`src/rtl/scs8hd_bist_pkg.sv`:
```
// ============================================================================
// Module  : scs8hd_bist_pkg
// Purpose : Shared types, truth-table and MISR constants for the 3-input cell BIST.
// Revision: 1.0 - initial release
// ============================================================================
`default_nettype none

package scs8hd_bist_pkg;

    typedef enum logic [1:0] {
        ST_IDLE   = 2'd0,
        ST_APPLY  = 2'd1,
        ST_SAMPLE = 2'd2,
        ST_FINISH = 2'd3
    } bist_state_e;

    localparam logic [7:0] TRUTH_AND3 = 8'h80;
    localparam logic [7:0] MISR_POLY  = 8'h1D;

    function automatic logic [7:0] misr_next(input logic [7:0] sig, input logic x_bit);
        return {sig[6:0], 1'b0} ^ (sig[7] ? MISR_POLY : 8'h00) ^ {7'b0, x_bit};
    endfunction

endpackage

`default_nettype wire

```
`src/rtl/scs8hd_bist_misr.sv`:
```
// ============================================================================
// Module  : scs8hd_bist_misr
// Purpose : 8-bit signature register folding one observed cell output per step.
// Revision: 1.0 - initial release
// ============================================================================
`default_nettype none

module scs8hd_bist_misr
    import scs8hd_bist_pkg::*;
(
    input  logic       clk_i,
    input  logic       rst_i,
    input  logic       clear_i,
    input  logic       step_i,
    input  logic       x_i,
    output logic [7:0] sig_o
);

    logic [7:0] sig_q;

    always_ff @(posedge clk_i) begin
        if (rst_i) begin
            sig_q <= 8'h00;
        end else if (clear_i) begin
            sig_q <= 8'h00;
        end else if (step_i) begin
            sig_q <= misr_next(sig_q, x_i);
        end
    end

    assign sig_o = sig_q;

endmodule

`default_nettype wire

```
`src/rtl/scs8hd_and3_bist_ctrl.sv`:
```
// ============================================================================
// Module  : scs8hd_and3_bist_ctrl
// Purpose : Exhaustive-vector BIST sequencer for a 3-input standard cell.
//           Optional MISR signature output enabled by SCS8HD_BIST_SIGNATURE_EN.
// Revision: 1.0 - initial release
// ============================================================================
`default_nettype none

module scs8hd_and3_bist_ctrl
    import scs8hd_bist_pkg::*;
#(
    parameter int         SETTLE_CYC = 2,
    parameter logic [7:0] TRUTH      = TRUTH_AND3,
    parameter int         ERR_W      = 8,
    parameter int         LOOP_W     = 4
) (
    input  logic              CLK,
    input  logic              RESET,
    input  logic              START,
    input  logic [LOOP_W-1:0] LOOPS,
    input  logic              DUT_X,
    output logic              DUT_A,
    output logic              DUT_B,
    output logic              DUT_C,
    output logic              BUSY,
    output logic              DONE,
    output logic              PASS,
    output logic [ERR_W-1:0]  ERR_CNT,
    output logic [2:0]        FAIL_VEC
`ifdef SCS8HD_BIST_SIGNATURE_EN
    ,
    output logic [7:0]        SIG
`endif
);

    localparam logic [3:0]        SETTLE_LAST = 4'(SETTLE_CYC - 1);
    localparam logic [ERR_W-1:0]  ERR_ONE     = {{(ERR_W-1){1'b0}}, 1'b1};
    localparam logic [LOOP_W-1:0] LOOP_ONE    = {{(LOOP_W-1){1'b0}}, 1'b1};

    bist_state_e       state_q;
    logic [2:0]        vec_q;
    logic [3:0]        settle_q;
    logic [LOOP_W-1:0] loop_q;
    logic [LOOP_W-1:0] loops_q;
    logic [2:0]        abc_q;
    logic              busy_q;
    logic              done_q;
    logic              pass_q;
    logic [ERR_W-1:0]  err_q;
    logic [2:0]        fail_vec_q;
    logic              seen_fail_q;

    logic              mismatch_d;
    logic [ERR_W-1:0]  err_d;

    // Next error count is needed on the last SAMPLE edge to resolve PASS.
    assign mismatch_d = (DUT_X != TRUTH[vec_q]);
    assign err_d      = (mismatch_d && (err_q != {ERR_W{1'b1}})) ? (err_q + ERR_ONE) : err_q;

    always_ff @(posedge CLK) begin
        if (RESET) begin
            state_q     <= ST_IDLE;
            vec_q       <= 3'd0;
            settle_q    <= 4'd0;
            loop_q      <= '0;
            loops_q     <= '0;
            abc_q       <= 3'd0;
            busy_q      <= 1'b0;
            done_q      <= 1'b0;
            pass_q      <= 1'b0;
            err_q       <= '0;
            fail_vec_q  <= 3'd0;
            seen_fail_q <= 1'b0;
        end else begin
            done_q <= 1'b0;
            case (state_q)
                ST_IDLE: begin
                    if (START) begin
                        state_q     <= ST_APPLY;
                        busy_q      <= 1'b1;
                        vec_q       <= 3'd0;
                        abc_q       <= 3'd0;
                        settle_q    <= 4'd0;
                        loop_q      <= '0;
                        loops_q     <= LOOPS;
                        err_q       <= '0;
                        fail_vec_q  <= 3'd0;
                        pass_q      <= 1'b0;
                        seen_fail_q <= 1'b0;
                    end
                end
                ST_APPLY: begin
                    if (settle_q == SETTLE_LAST) begin
                        settle_q <= 4'd0;
                        state_q  <= ST_SAMPLE;
                    end else begin
                        settle_q <= settle_q + 4'd1;
                    end
                end
                ST_SAMPLE: begin
                    err_q <= err_d;
                    if (mismatch_d && !seen_fail_q) begin
                        fail_vec_q  <= vec_q;
                        seen_fail_q <= 1'b1;
                    end
                    if (vec_q != 3'd7) begin
                        vec_q   <= vec_q + 3'd1;
                        abc_q   <= vec_q + 3'd1;
                        state_q <= ST_APPLY;
                    end else if (loop_q < loops_q) begin
                        loop_q  <= loop_q + LOOP_ONE;
                        vec_q   <= 3'd0;
                        abc_q   <= 3'd0;
                        state_q <= ST_APPLY;
                    end else begin
                        state_q <= ST_FINISH;
                        done_q  <= 1'b1;
                        pass_q  <= (err_d == '0);
                    end
                end
                ST_FINISH: begin
                    state_q <= ST_IDLE;
                    busy_q  <= 1'b0;
                    abc_q   <= 3'd0;
                end
                default: begin
                    state_q <= ST_IDLE;
                    busy_q  <= 1'b0;
                end
            endcase
        end
    end

    assign DUT_A    = abc_q[2];
    assign DUT_B    = abc_q[1];
    assign DUT_C    = abc_q[0];
    assign BUSY     = busy_q;
    assign DONE     = done_q;
    assign PASS     = pass_q;
    assign ERR_CNT  = err_q;
    assign FAIL_VEC = fail_vec_q;

`ifdef SCS8HD_BIST_SIGNATURE_EN
    logic start_accept;
    assign start_accept = (state_q == ST_IDLE) && START;

    scs8hd_bist_misr u_misr (
        .clk_i   (CLK),
        .rst_i   (RESET),
        .clear_i (start_accept),
        .step_i  (state_q == ST_SAMPLE),
        .x_i     (DUT_X),
        .sig_o   (SIG)
    );
`endif

endmodule

`default_nettype wire

```
`config.mk`:
```
export PLATFORM = ihp-sg13g2
export DESIGN_NAME = scs8hd_and3_bist_ctrl
export DESIGN_NICKNAME = d
export VERILOG_FILES = /design/src/rtl/scs8hd_bist_pkg.sv /design/src/rtl/scs8hd_bist_misr.sv /design/src/rtl/scs8hd_and3_bist_ctrl.sv
export SDC_FILE = /design/constraint.sdc
export NUM_CORES = 1
export LEC_CHECK = 0
export BUFFER_PORTS_ARGS = -buffer_cell sg13g2_buf_2
export CAP_MARGIN = 20
export CORE_MARGIN = 20
export CORE_UTILIZATION = 58
export DETAILED_ROUTE_END_ITERATION = 6
export GPL_ROUTABILITY_DRIVEN = 0
export GPL_TIMING_DRIVEN = 0
export PLACE_DENSITY = 0.81
export SYNTH_ARGS = -nofsm -noshare
export SYNTH_HDL_FRONTEND = slang
export SYNTH_SLANG_ARGS = --single-unit
```
`constraint.sdc`:
```
create_clock -name CLK -period 1.25 [get_ports CLK]
set_input_delay 0.25 -clock CLK [delete_from_list [all_inputs] [get_ports CLK]]
set_output_delay 0.25 -clock CLK [all_outputs]
set_load 0.1 [all_outputs]
```
==> metrics.txt, run 1 <==
status complete, no violations; H-tree lvl count 3; origin of the critical flop-to-flop path state_q[1]$_SDFFE_PP0P_; max_cap viols 0; Die Y 119.1 µm; Top FF cell, synth dfrbpq_1; Post-DP Area 4184 µm²; FF+latch area 1776 µm²; R2R depth 5; hold wc startpoint LOOPS[0]; Slowest cell on crit path nor2b_2; Overflow after GRT 0; clk root buf buf_4; WL per Instance 20.10 µm; max incr delay on CP 0.23 ns; sequential area share after synthesis 48.58%; pre-CTS WS -0.07047 ns; tapcell count 0; Metal2 WL 3.251 mm; Longest Clk Path Bufs 2; commonest non-fill, non-tap cells in the layout 36 x tiehi, 30 x buf_2, 30 x nand2_1; top sig layer Metal5; simple-gate share of the synthesized area 28.54%; Cells after Synth 238; Crit Path Category reg -> reg; pins over their fanout limit 0; antenna viol nets, final 0; WL Metal3 3.043 mm; worst skew pair latency 0.22 ns; WL final 6.693 mm; Max-slew headroom 88.20%; port bufs 24; P_leak 111.3 nW; clock sinks 36; Synth warnings 1; cts hold-fix bufs 0; top cell type's share of synthesized area 48.58%; vias in the first global route 1819; final setup vio count 0; post-synth top area cell dfrbpq_1; most common cell after layout, fill and taps aside tiehi; GRT Overall Usage 6.849%; r2r endpoint loop_q[2]$_SDFFE_PP0P_; Initial Utilization 61.01%; drc violations 0; area occupied by multi-input gates 1738 µm²; Metal4 Wirelength 355 µm; post-DR vias/cell 5.763; r2r setup slk 0.07 ns; Worst EP arrival 1.28 ns; Crit. End Element flip-flop; first-pass GRT wire length 10.96 mm; fin crit share 94.30%; Area Growth Syn to Fin 23.39%; Power Dens Cells 544.5 nW/µm²; Ports 25; HP Class in -> reg; Hold EP loops_q[0]$_SDFFE_PP0P_; CTS tree built; pin count of the biggest net entering global routing 9; Worst-Margin Slew 0.2959 ns; sequence of cells on the critical path buf_2, buf_1, nor2b_2, a21o_1, mux2_1; synth top area cells dfrbpq_1 49%, nand2_1 6.2%, nor2_1 6.2%, a21oi_1 5.0%, o21ai_1 4.5%; nets@finish 336; die area 14190 µm²; CP Max Fanout 8; CTS buffer count 9; core area 5951 µm²; diode count 0; initial DRC count 105; CP required 1.35 ns; xor and xnor area share after synthesis 1.599%; DRT Pass-1 Iters 4; Via Count 1919; Core Rows 20; Fmax achieved 848.4 MHz; design area 4480 µm²; fillcell total 291; Compound-Gate Fraction of Synth Area 14.84%; Worst VDD drop 0.005867 V; clock slew at reported path FFs 0.04 ns; die span in x 119.1 µm; synthesis-stage register bit count 36; final worst-path setup slack 0.07127 ns; Synth cell types 31; initial antenna violation count 0; largest family of logic cells by synthesized area simple AND/OR/NAND/NOR gates; DP HPWL 4.961 mm; Mean Syn Cell Area 15.25 µm²; crit start category flip-flop; Hold Crit Depth 3; crit path time final 1.179 ns; Hold Vio Cnt, Final 0; Final Skew 0.009014 ns; Slew Viols, Final 0; Mapped Area 3631 µm²; post-synthesis mux area share 2.499%; fraction of layout cells with a size suffix above 1 17.12%
sequential cells by signal (all words and copies together), names as in the netlist, named ones only:
register	flops
state_q	2
ERR_CNT	8
PASS	1
settle_q	4
FAIL_VEC	3
seen_fail_q	1
DONE	1
loop_q	4
BUSY	1
loops_q	4
vec_q	3
abc_q	3
cell usage after synthesis (2+ instances only):
master	count
a22oi_1	8
nor4_1	3
mux2_1	5
nor3_1	4
buf_1	5
nor2b_1	10
dfrbpq_1	36
nand2b_1	9
nand2_1	31
nand3_1	8
a21o_1	5
nor2_1	31
and4_1	3
a21oi_1	20
a221oi_1	2
inv_1	9
o21ai_1	18
buf_2	3
nand3b_1	2
xnor2_1	3
or2_1	2
and2_1	5
nand4_1	8
metrics by stage:
stage	hold slack, ns	power, mW	std cells	TNS [ns]	utilization, %
2_1_floorplan	0.2624	1.790	273	0	-
5_1_grt	0.1836	2.528	333	-0.02606	75.27
3_5_place_dp	0.2903	1.858	307	-0.1739	70.30
6_report	0.1932	2.439	333	0	75.27
3_3_place_gp	0.2791	1.842	297	0	69.09
4_1_cts	0.1870	2.439	326	-0.006074	73.78
critical path, delay by kind of cell (launching register included):
kind / cells / cell delay (ns)
muxes: 1 / 0.16
DFF: 1 / 0.22
buffers and inverters: 2 / 0.28
and+or+nand+nor: 1 / 0.23
AOI/OAI and AO/OA: 1 / 0.17
cells by family (layout without fill, tap and decap cells):
group           Yosys count  in the layout
compound gates           54             54
other cells               1             36
buf+inv                  18             78
flops                    36             36
xor+xnor                  4              4
simple gates            120            120
mux                       5              5
cell type report:
type,instances,area share (%)
Clock inverter,4,0.4860
Sequential cell,36,39.65
Clock buffer,12,3.402
Inverter,9,1.134
Multi-Input combinational cell,183,38.80
Tie cell,36,5.832
Buffer,9,1.944
Timing Repair Buffer,44,8.748
what timing repair did:
action | CTS | global route
hold endpoints to repair | 0 | 0
setup buffers | 3 | 7
resized for setup | 4 | 11
pin swaps | 1 | 7
endpoints found under the setup margin | 9 | 18
worst max path at each step:
stage	start	endpoint	slack, ns
after floorplan	ERR_CNT[5]$_SDFFE_PP0P_	ERR_CNT[2]$_SDFFE_PP0P_	0.0007
after global placement	START	loop_q[1]$_SDFFE_PP0P_	0.05
after detailed placement	vec_q[0]$_SDFFE_PP0P_	vec_q[2]$_SDFFE_PP0P_	-0.07
after CTS	state_q[1]$_SDFFE_PP0P_	loop_q[2]$_SDFFE_PP0P_	-0.006
after global routing	state_q[1]$_SDFFE_PP0P_	FAIL_VEC[1]$_SDFFE_PP0P_	-0.02
final	state_q[1]$_SDFFE_PP0P_	loop_q[2]$_SDFFE_PP0P_	0.07
routing by layer:
metal,vias to the layer above,track usage (%)
Metal2,849,17.58
Metal3,65,10.72
Metal5,-,0
Metal4,3,0
Metal1,1002,-
where the power goes:
| part | internal, mW | total [mW] | switching (mW) |
|---|---|---|---|
| registers | 1.59 | 1.61 | 0.0140 |
| logic | 0.0884 | 0.256 | 0.168 |
| clock network | 0.300 | 0.576 | 0.275 |
Note: power is estimated with default switching activity, not from simulation.
==> run 2: changes to the inputs <==
- CELL_PAD_IN_SITES_DETAIL_PLACEMENT: unset -> 0
- CELL_PAD_IN_SITES_GLOBAL_PLACEMENT: unset -> 2
- CORE_UTILIZATION: 58 -> 38
- PLACE_DENSITY: 0.81 -> unset
- PLACE_DENSITY_LB_ADDON: unset -> 0.1
==> run 2 against run 1 <==
Effect of this change:
- non-clock buffer count is 2 lower
- power rose by 0.65%
- core utilization down 27 points
==> metrics.txt, run 2 (synthesis results as in run 1) <==
TNS Setup 0 ns (unchanged); cts hold-fix bufs 0 (unchanged); Worst EP arrival 1.29 ns (was 1.28 ns); Core Rows 25 (was 20); diode count 0 (unchanged); worst skew pair latency 0.23 ns (was 0.22 ns); Max-slew headroom 88.33% (was 88.20%); DP HPWL 5.360 mm (was 4.961 mm); max incr delay on CP 0.20 ns (was 0.23 ns); Slew Viols, Final 0 (unchanged); fin crit share 94.61% (was 94.30%); Worst-Margin Slew 0.2926 ns (was 0.2959 ns); Final Non-Filler Cells 331 (was 333); Metal4 Wirelength 97 µm (was 355 µm); status complete, no violations (unchanged); sequence of cells on the critical path buf_8, buf_4, nand4_1, buf_1, nor2_2, and4_1, a21o_1 (was buf_2, buf_1, nor2b_2, a21o_1, mux2_1); die area 18970 µm² (was 14190 µm²); WL Metal3 3.500 mm (was 3.043 mm); most common cell after layout, fill and taps aside tiehi (unchanged); tapcell count 0 (unchanged); die span in x 137.7 µm (was 119.1 µm); crit path time final 1.183 ns (was 1.179 ns); number of placed instances with taps included 307 (unchanged); clk root buf buf_4 (unchanged); Crit Path Category reg -> reg (unchanged); origin of the critical flop-to-flop path vec_q[0]$_SDFFE_PP0P_ (was state_q[1]$_SDFFE_PP0P_); WL per Instance 21.59 µm (was 20.10 µm); Worst VDD drop 0.003153 V (was 0.005867 V); Initial Utilization 39.43% (was 61.01%); first-pass GRT wire length 11.63 mm (was 10.96 mm); H-tree lvl count 3 (unchanged); vias in the first global route 1942 (was 1819); GRT Overall Usage 5.434% (was 6.849%); commonest non-fill, non-tap cells in the layout 36 x tiehi, 31 x buf_2, 29 x dfrbpq_1, 29 x nand2_1, 29 x nor2_1 (was 36 x tiehi, 30 x buf_2, 30 x nand2_1); crit start category flip-flop (unchanged); design area 4469 µm² (was 4480 µm²); pins over their fanout limit 0 (unchanged); CP Max Fanout 8 (unchanged); P_leak 305.7 nW (was 111.3 nW); max_cap viols 0 (unchanged); final setup vio count 0 (unchanged); drc violations 0 (unchanged); fraction of layout cells with a size suffix above 1 18.13% (was 17.12%); DRT Pass-1 Iters 4 (unchanged); Fmax achieved 845.5 MHz (was 848.4 MHz); initial DRC count 89 (was 105); hold wc startpoint LOOPS[2] (was LOOPS[0]); Overall Power 2.455 mW (was 2.439 mW); Crit. End Element flip-flop (unchanged); core area 9208 µm² (was 5951 µm²); Overflow after GRT 0 (unchanged); Hold Vio Cnt, Final 0 (unchanged); pin count of the biggest net entering global routing 9 (unchanged); Die Y 137.7 µm (was 119.1 µm); clock slew at reported path FFs 0.04 ns (about the same); top sig layer Metal4 (was Metal5); HP Class in -> reg (unchanged); Critical Path Start vec_q[0]$_SDFFE_PP0P_ (was state_q[1]$_SDFFE_PP0P_); Ports 25 (unchanged); nets@finish 334 (was 336); Post-DP Area 4184 µm² (unchanged); Via Count 1852 (was 1919); CP required 1.36 ns (was 1.35 ns); Longest Clk Path Bufs 2 (unchanged); max FFs per register 8 (unchanged); port bufs 24 (unchanged); CTS tree built (unchanged); post-DR vias/cell 5.595 (was 5.763); CTS buffer count 9 (unchanged); initial antenna violation count 0 (unchanged); Area Growth Syn to Fin 23.09% (was 23.39%); clock sinks 36 (unchanged); Power Dens Cells 549.4 nW/µm² (was 544.5 nW/µm²); Final Skew 0.007596 ns (was 0.009014 ns); RSZ-0062 raised after global routing no; WHS 0.1906 ns (was 0.1932 ns); Slowest cell on crit path and4_1 (was nor2b_2); antenna viol nets, final 0 (unchanged); WL final 7.147 mm (was 6.693 mm); Metal2 WL 3.549 mm (was 3.251 mm)
==> run 2: what timing repair did <==
action / CTS / global route
setup buffers: 7 / 1
pin swaps: 3 / 3
gates resized for setup: 8 / 10
endpoints found under the setup margin: 13 / 15
cloned: 0 / 0
==> run 2: stage by stage <==
step | utilization [%] | setup slack (ns)
after global placement | 44.65 | -0.02689
after global routing | 48.53 | 0.003468
after detailed placement | 45.44 | -0.1318
final | 48.53 | 0.06731
after floorplan | - | 0.0007304
after CTS | 48.10 | 0.004817
==> run 2: final timing paths <==
| kind | to | slack (ns) | cells after the start |
|---|---|---|---|
| max reg2reg | PASS$_SDFFE_PP0P_ | 0.07 | 7 |
| min reg2reg | loop_q[3]$_SDFFE_PP0P_ | 0.29 | 2 |
| max | PASS$_SDFFE_PP0P_ | 0.07 | 7 |
| min | loops_q[2]$_SDFFE_PP0P_ | 0.19 | 3 |
==> run 2: cell type report <==
cell class                      instances  area (µm²)
Fill cell                             593        4739
Timing Repair Buffer                   42       377.4
Sequential cell                        36        1776
Buffer                                  9       87.09
Clock buffer                           12       152.4
Multi-Input combinational cell        183        1742
Inverter                                9       50.80
Clock inverter                          4       21.77
Tie cell                               36       261.3
==> run 2: power by group <==
| part | switching, mW | internal (mW) |
|---|---|---|
| logic | 0.170 | 0.0912 |
| clock network | 0.286 | 0.300 |
| registers | 0.0140 | 1.59 |
| total | 0.471 | 1.98 |
==> run 2: metal layers <==
metal	up-vias	track usage [%]
Metal1	996	-
Metal2	832	12.53
Metal3	24	9.518
Metal4	0	0
Metal5	-	0
==> run 2: worst max-delay path, delay by kind of cell (launching register included) <==
kind	cells	cell delay, ns
AO/OA/AOI/OAI	1	0.07
buffers and inverters	3	0.28
AND/OR/NAND/NOR	3	0.52
flip-flops	1	0.19
==> run 3: changes to the inputs <==
- ABC_AREA: unset -> 1
- CORE_UTILIZATION: 38 -> 37
==> run 3 against run 2 <==
Effect of this change:
- non-clock buffer count is 14 lower
- clock skew is 0.0013 ns lower
- clock power is 2% higher
- worst setup slack better by 0.041 ns
- critical path type unchanged
- critical endpoint is now loop_q[1]$_SDFFE_PP0P_
- largest cell class unchanged
==> metrics.txt, run 3 <==
P_leak 296.1 nW (was 305.7 nW); Worst EP arrival 1.24 ns (was 1.29 ns); Crit. End Element flip-flop (unchanged); Slew Viols, Final 0 (unchanged); CP Max Fanout 8 (unchanged); Global Route Metal2 Usage 12.85% (was 12.53%); WHS 0.1821 ns (was 0.1906 ns); Core Rows 24 (was 25); initial antenna violation count 0 (unchanged); core area 8709 µm² (was 9208 µm²); clock sinks 36 (unchanged); routing usage on Metal4 0% (unchanged); sequential area share after synthesis 51.37% (was 48.58%); synth top area cells dfrbpq_1 51%, nand2_1 9.9%, a21oi_1 7.9%, nand3_1 5.0%, inv_1 4.6% (was dfrbpq_1 49%, nand2_1 6.2%, nor2_1 6.2%, a21oi_1 5.0%, o21ai_1 4.5%); TNS Setup 0 ns (unchanged); post-DR vias/cell 5.084 (was 5.595); fraction of layout cells with a size suffix above 1 21.05% (was 18.13%); count leader, synth nand2_1 (was dfrbpq_1); H-tree lvl count 3 (unchanged); DRT Pass-1 Iters 4 (unchanged); Overflow after GRT 0 (unchanged); CTS tree built (unchanged); CP required 1.35 ns (was 1.36 ns); final setup vio count 0 (unchanged); fillcell total 543 (was 593); Final Util 48.02% (was 48.53%); max FFs per register 8 (unchanged); Fmax achieved 876.1 MHz (was 845.5 MHz); GRT Overall Usage 5.155% (was 5.434%); top cell type's share of synthesized area 51.37% (was 48.58%); die area 18580 µm² (was 18970 µm²); most common cell after layout, fill and taps aside nand2_1 (was tiehi); RSZ-0062 raised after global routing yes (was no); crit path time final 1.141 ns (was 1.183 ns); crit start category flip-flop (unchanged); Area Growth Syn to Fin 21.83% (was 23.09%); CTS buffer count 9 (unchanged); post-synth top area cell dfrbpq_1 (unchanged); Initial Utilization 39.42% (was 39.43%); tapcell count 0 (unchanged); HP Class in -> reg (unchanged); synthesis-stage register bit count 36 (unchanged); commonest non-fill, non-tap cells in the layout 47 x nand2_1, 36 x tiehi, 32 x inv_1 (was 36 x tiehi, 31 x buf_2, 29 x dfrbpq_1, 29 x nand2_1, 29 x nor2_1); Longest Clk Path Bufs 2 (unchanged); Via Count 1642 (was 1852); pin count of the biggest net entering global routing 9 (unchanged); port bufs 24 (unchanged); GR peak layer Metal2 (unchanged); max_cap viols 0 (unchanged); die span in x 136.3 µm (was 137.7 µm); Max-slew headroom 90.22% (was 88.33%); vias in the first global route 1706 (was 1942); drc violations 0 (unchanged); Synth cell types 26 (was 31); most frequent cells after synthesis 47 x nand2_1, 36 x dfrbpq_1, 30 x a21oi_1 (was 36 x dfrbpq_1, 31 x nand2_1, 31 x nor2_1); Mapped Area 3433 µm² (was 3631 µm²); Die Y 136.3 µm (was 137.7 µm); Synth warnings 1 (unchanged); clock slew at reported path FFs 0.04 ns (about the same); Crit Path Category reg -> reg (unchanged); pins over their fanout limit 0 (unchanged); Mean Syn Cell Area 14.36 µm² (was 15.25 µm²); antenna viol nets, final 0 (unchanged); diode count 0 (unchanged); Final Skew 0.006286 ns (was 0.007596 ns); DP HPWL 4.858 mm (was 5.360 mm); cts hold-fix bufs 0 (unchanged); GR Layer Usage Metal3 8.299% (was 9.518%); nets@finish 326 (was 334); Hold Vio Cnt, Final 0 (unchanged); Cells after Synth 239 (was 238); clk root buf buf_4 (unchanged); Ports 25 (unchanged); status complete, no violations (unchanged); Power Dens Cells 619.1 nW/µm² (was 549.4 nW/µm²); WL per Instance 19.38 µm (was 21.59 µm); Worst-Margin Slew 0.2452 ns (was 0.2926 ns); WL final 6.260 mm (was 7.147 mm); initial DRC count 91 (was 89); Worst VDD drop 0.004240 V (was 0.003153 V); Top FF cell, synth dfrbpq_1 (unchanged); pre-CTS WS -0.2687 ns (was -0.1318 ns); worst skew pair latency 0.23 ns (about the same); first-pass GRT wire length 10.16 mm (was 11.63 mm); fin crit share 91.31% (was 94.61%); final worst-path setup slack 0.1086 ns (was 0.06731 ns)
-- run 3: cell types whose count changed after synthesis, moves of 5 or more --
cell      previous run  this run
o21ai_1             18        12
mux2_1               5         0
nand3_1              8        19
nor2_2               1         6
a21o_1               5         0
inv_1                9        29
nand2b_1             9         2
nand2_2              0         7
nor2b_1             10         4
nand4_1              8         1
nor2_1              31        21
a22oi_1              8         1
nand2_1             31        47
a21oi_1             20        30
-- run 3: final timing paths --
| path | end | cells after the start | slack [ns] | start |
|---|---|---|---|---|
| max | loop_q[1]$_SDFFE_PP0P_ | 9 | 0.11 | state_q[1]$_SDFFE_PP0P_ |
| min reg2reg | settle_q[3]$_SDFFE_PP0P_ | 1 | 0.30 | settle_q[3]$_SDFFE_PP0P_ |
| min | loops_q[2]$_SDFFE_PP0P_ | 3 | 0.18 | LOOPS[2] |
| max reg2reg | loop_q[1]$_SDFFE_PP0P_ | 9 | 0.11 | state_q[1]$_SDFFE_PP0P_ |
-- run 3: per-layer routing --
| layer | part of all wire [%] | wire [µm] |
|---|---|---|
| Metal2 | 55 | 3431 |
| Metal5 | 0 | 0 |
| Metal4 | 0.81 | 51 |
| Metal3 | 44 | 2777 |
-- run 3: power by group --
| group | switching (mW) | internal [mW] |
|---|---|---|
| registers | 0.0246 | 1.63 |
| logic | 0.240 | 0.0981 |
| clock network | 0.297 | 0.301 |
| total | 0.562 | 2.03 |
-- run 3: cells by family after synthesis --
group	synth area share, %
XOR/XNOR	2.114
AND/OR/NAND/NOR	27.80
buffers and inverters	6.660
other	0.2114
AO/OA/AOI/OAI	11.84
flip-flops	51.37
-- run 3: through the flow --
stage	cells	power (mW)	area [µm²]
global placement	298	1.993	3919
global route	323	2.703	4182
floorplan	274	1.910	3701
detailed placement	304	2.004	3963
CTS	320	2.608	4150
finish	323	2.589	4182
-- run 3: worst max-delay path, cell delays in order (launching register included) --
cell,delay (ns)
dfrbpq_1,0.20
inv_2,0.05
nand3_1,0.11
nand2_2,0.08
buf_4,0.13
nor2_2,0.05
buf_2,0.14
nor2_2,0.10
inv_1,0.05
nor3_1,0.10
-- run 3: area by class of cell --
cell class / instances / area [µm²] / area share [%]
repair buffers: 33 / 295.7 / 7.072
flip-flops and latches: 36 / 1780 / 42.56
inverters: 34 / 203.2 / 4.859
multi-input cells: 164 / 1437 / 34.36
plain buffers: 4 / 30.84 / 0.7375
clock inverters: 4 / 21.77 / 0.5206
tie cells: 36 / 261.3 / 6.247
clock buffers: 12 / 152.4 / 3.644
-- run 3: timing repair --
item	4_1_cts	5_1_grt
setup endpoints to repair	9	17
pin swaps	1	2
resized for setup	4	5
setup buffers	0	3
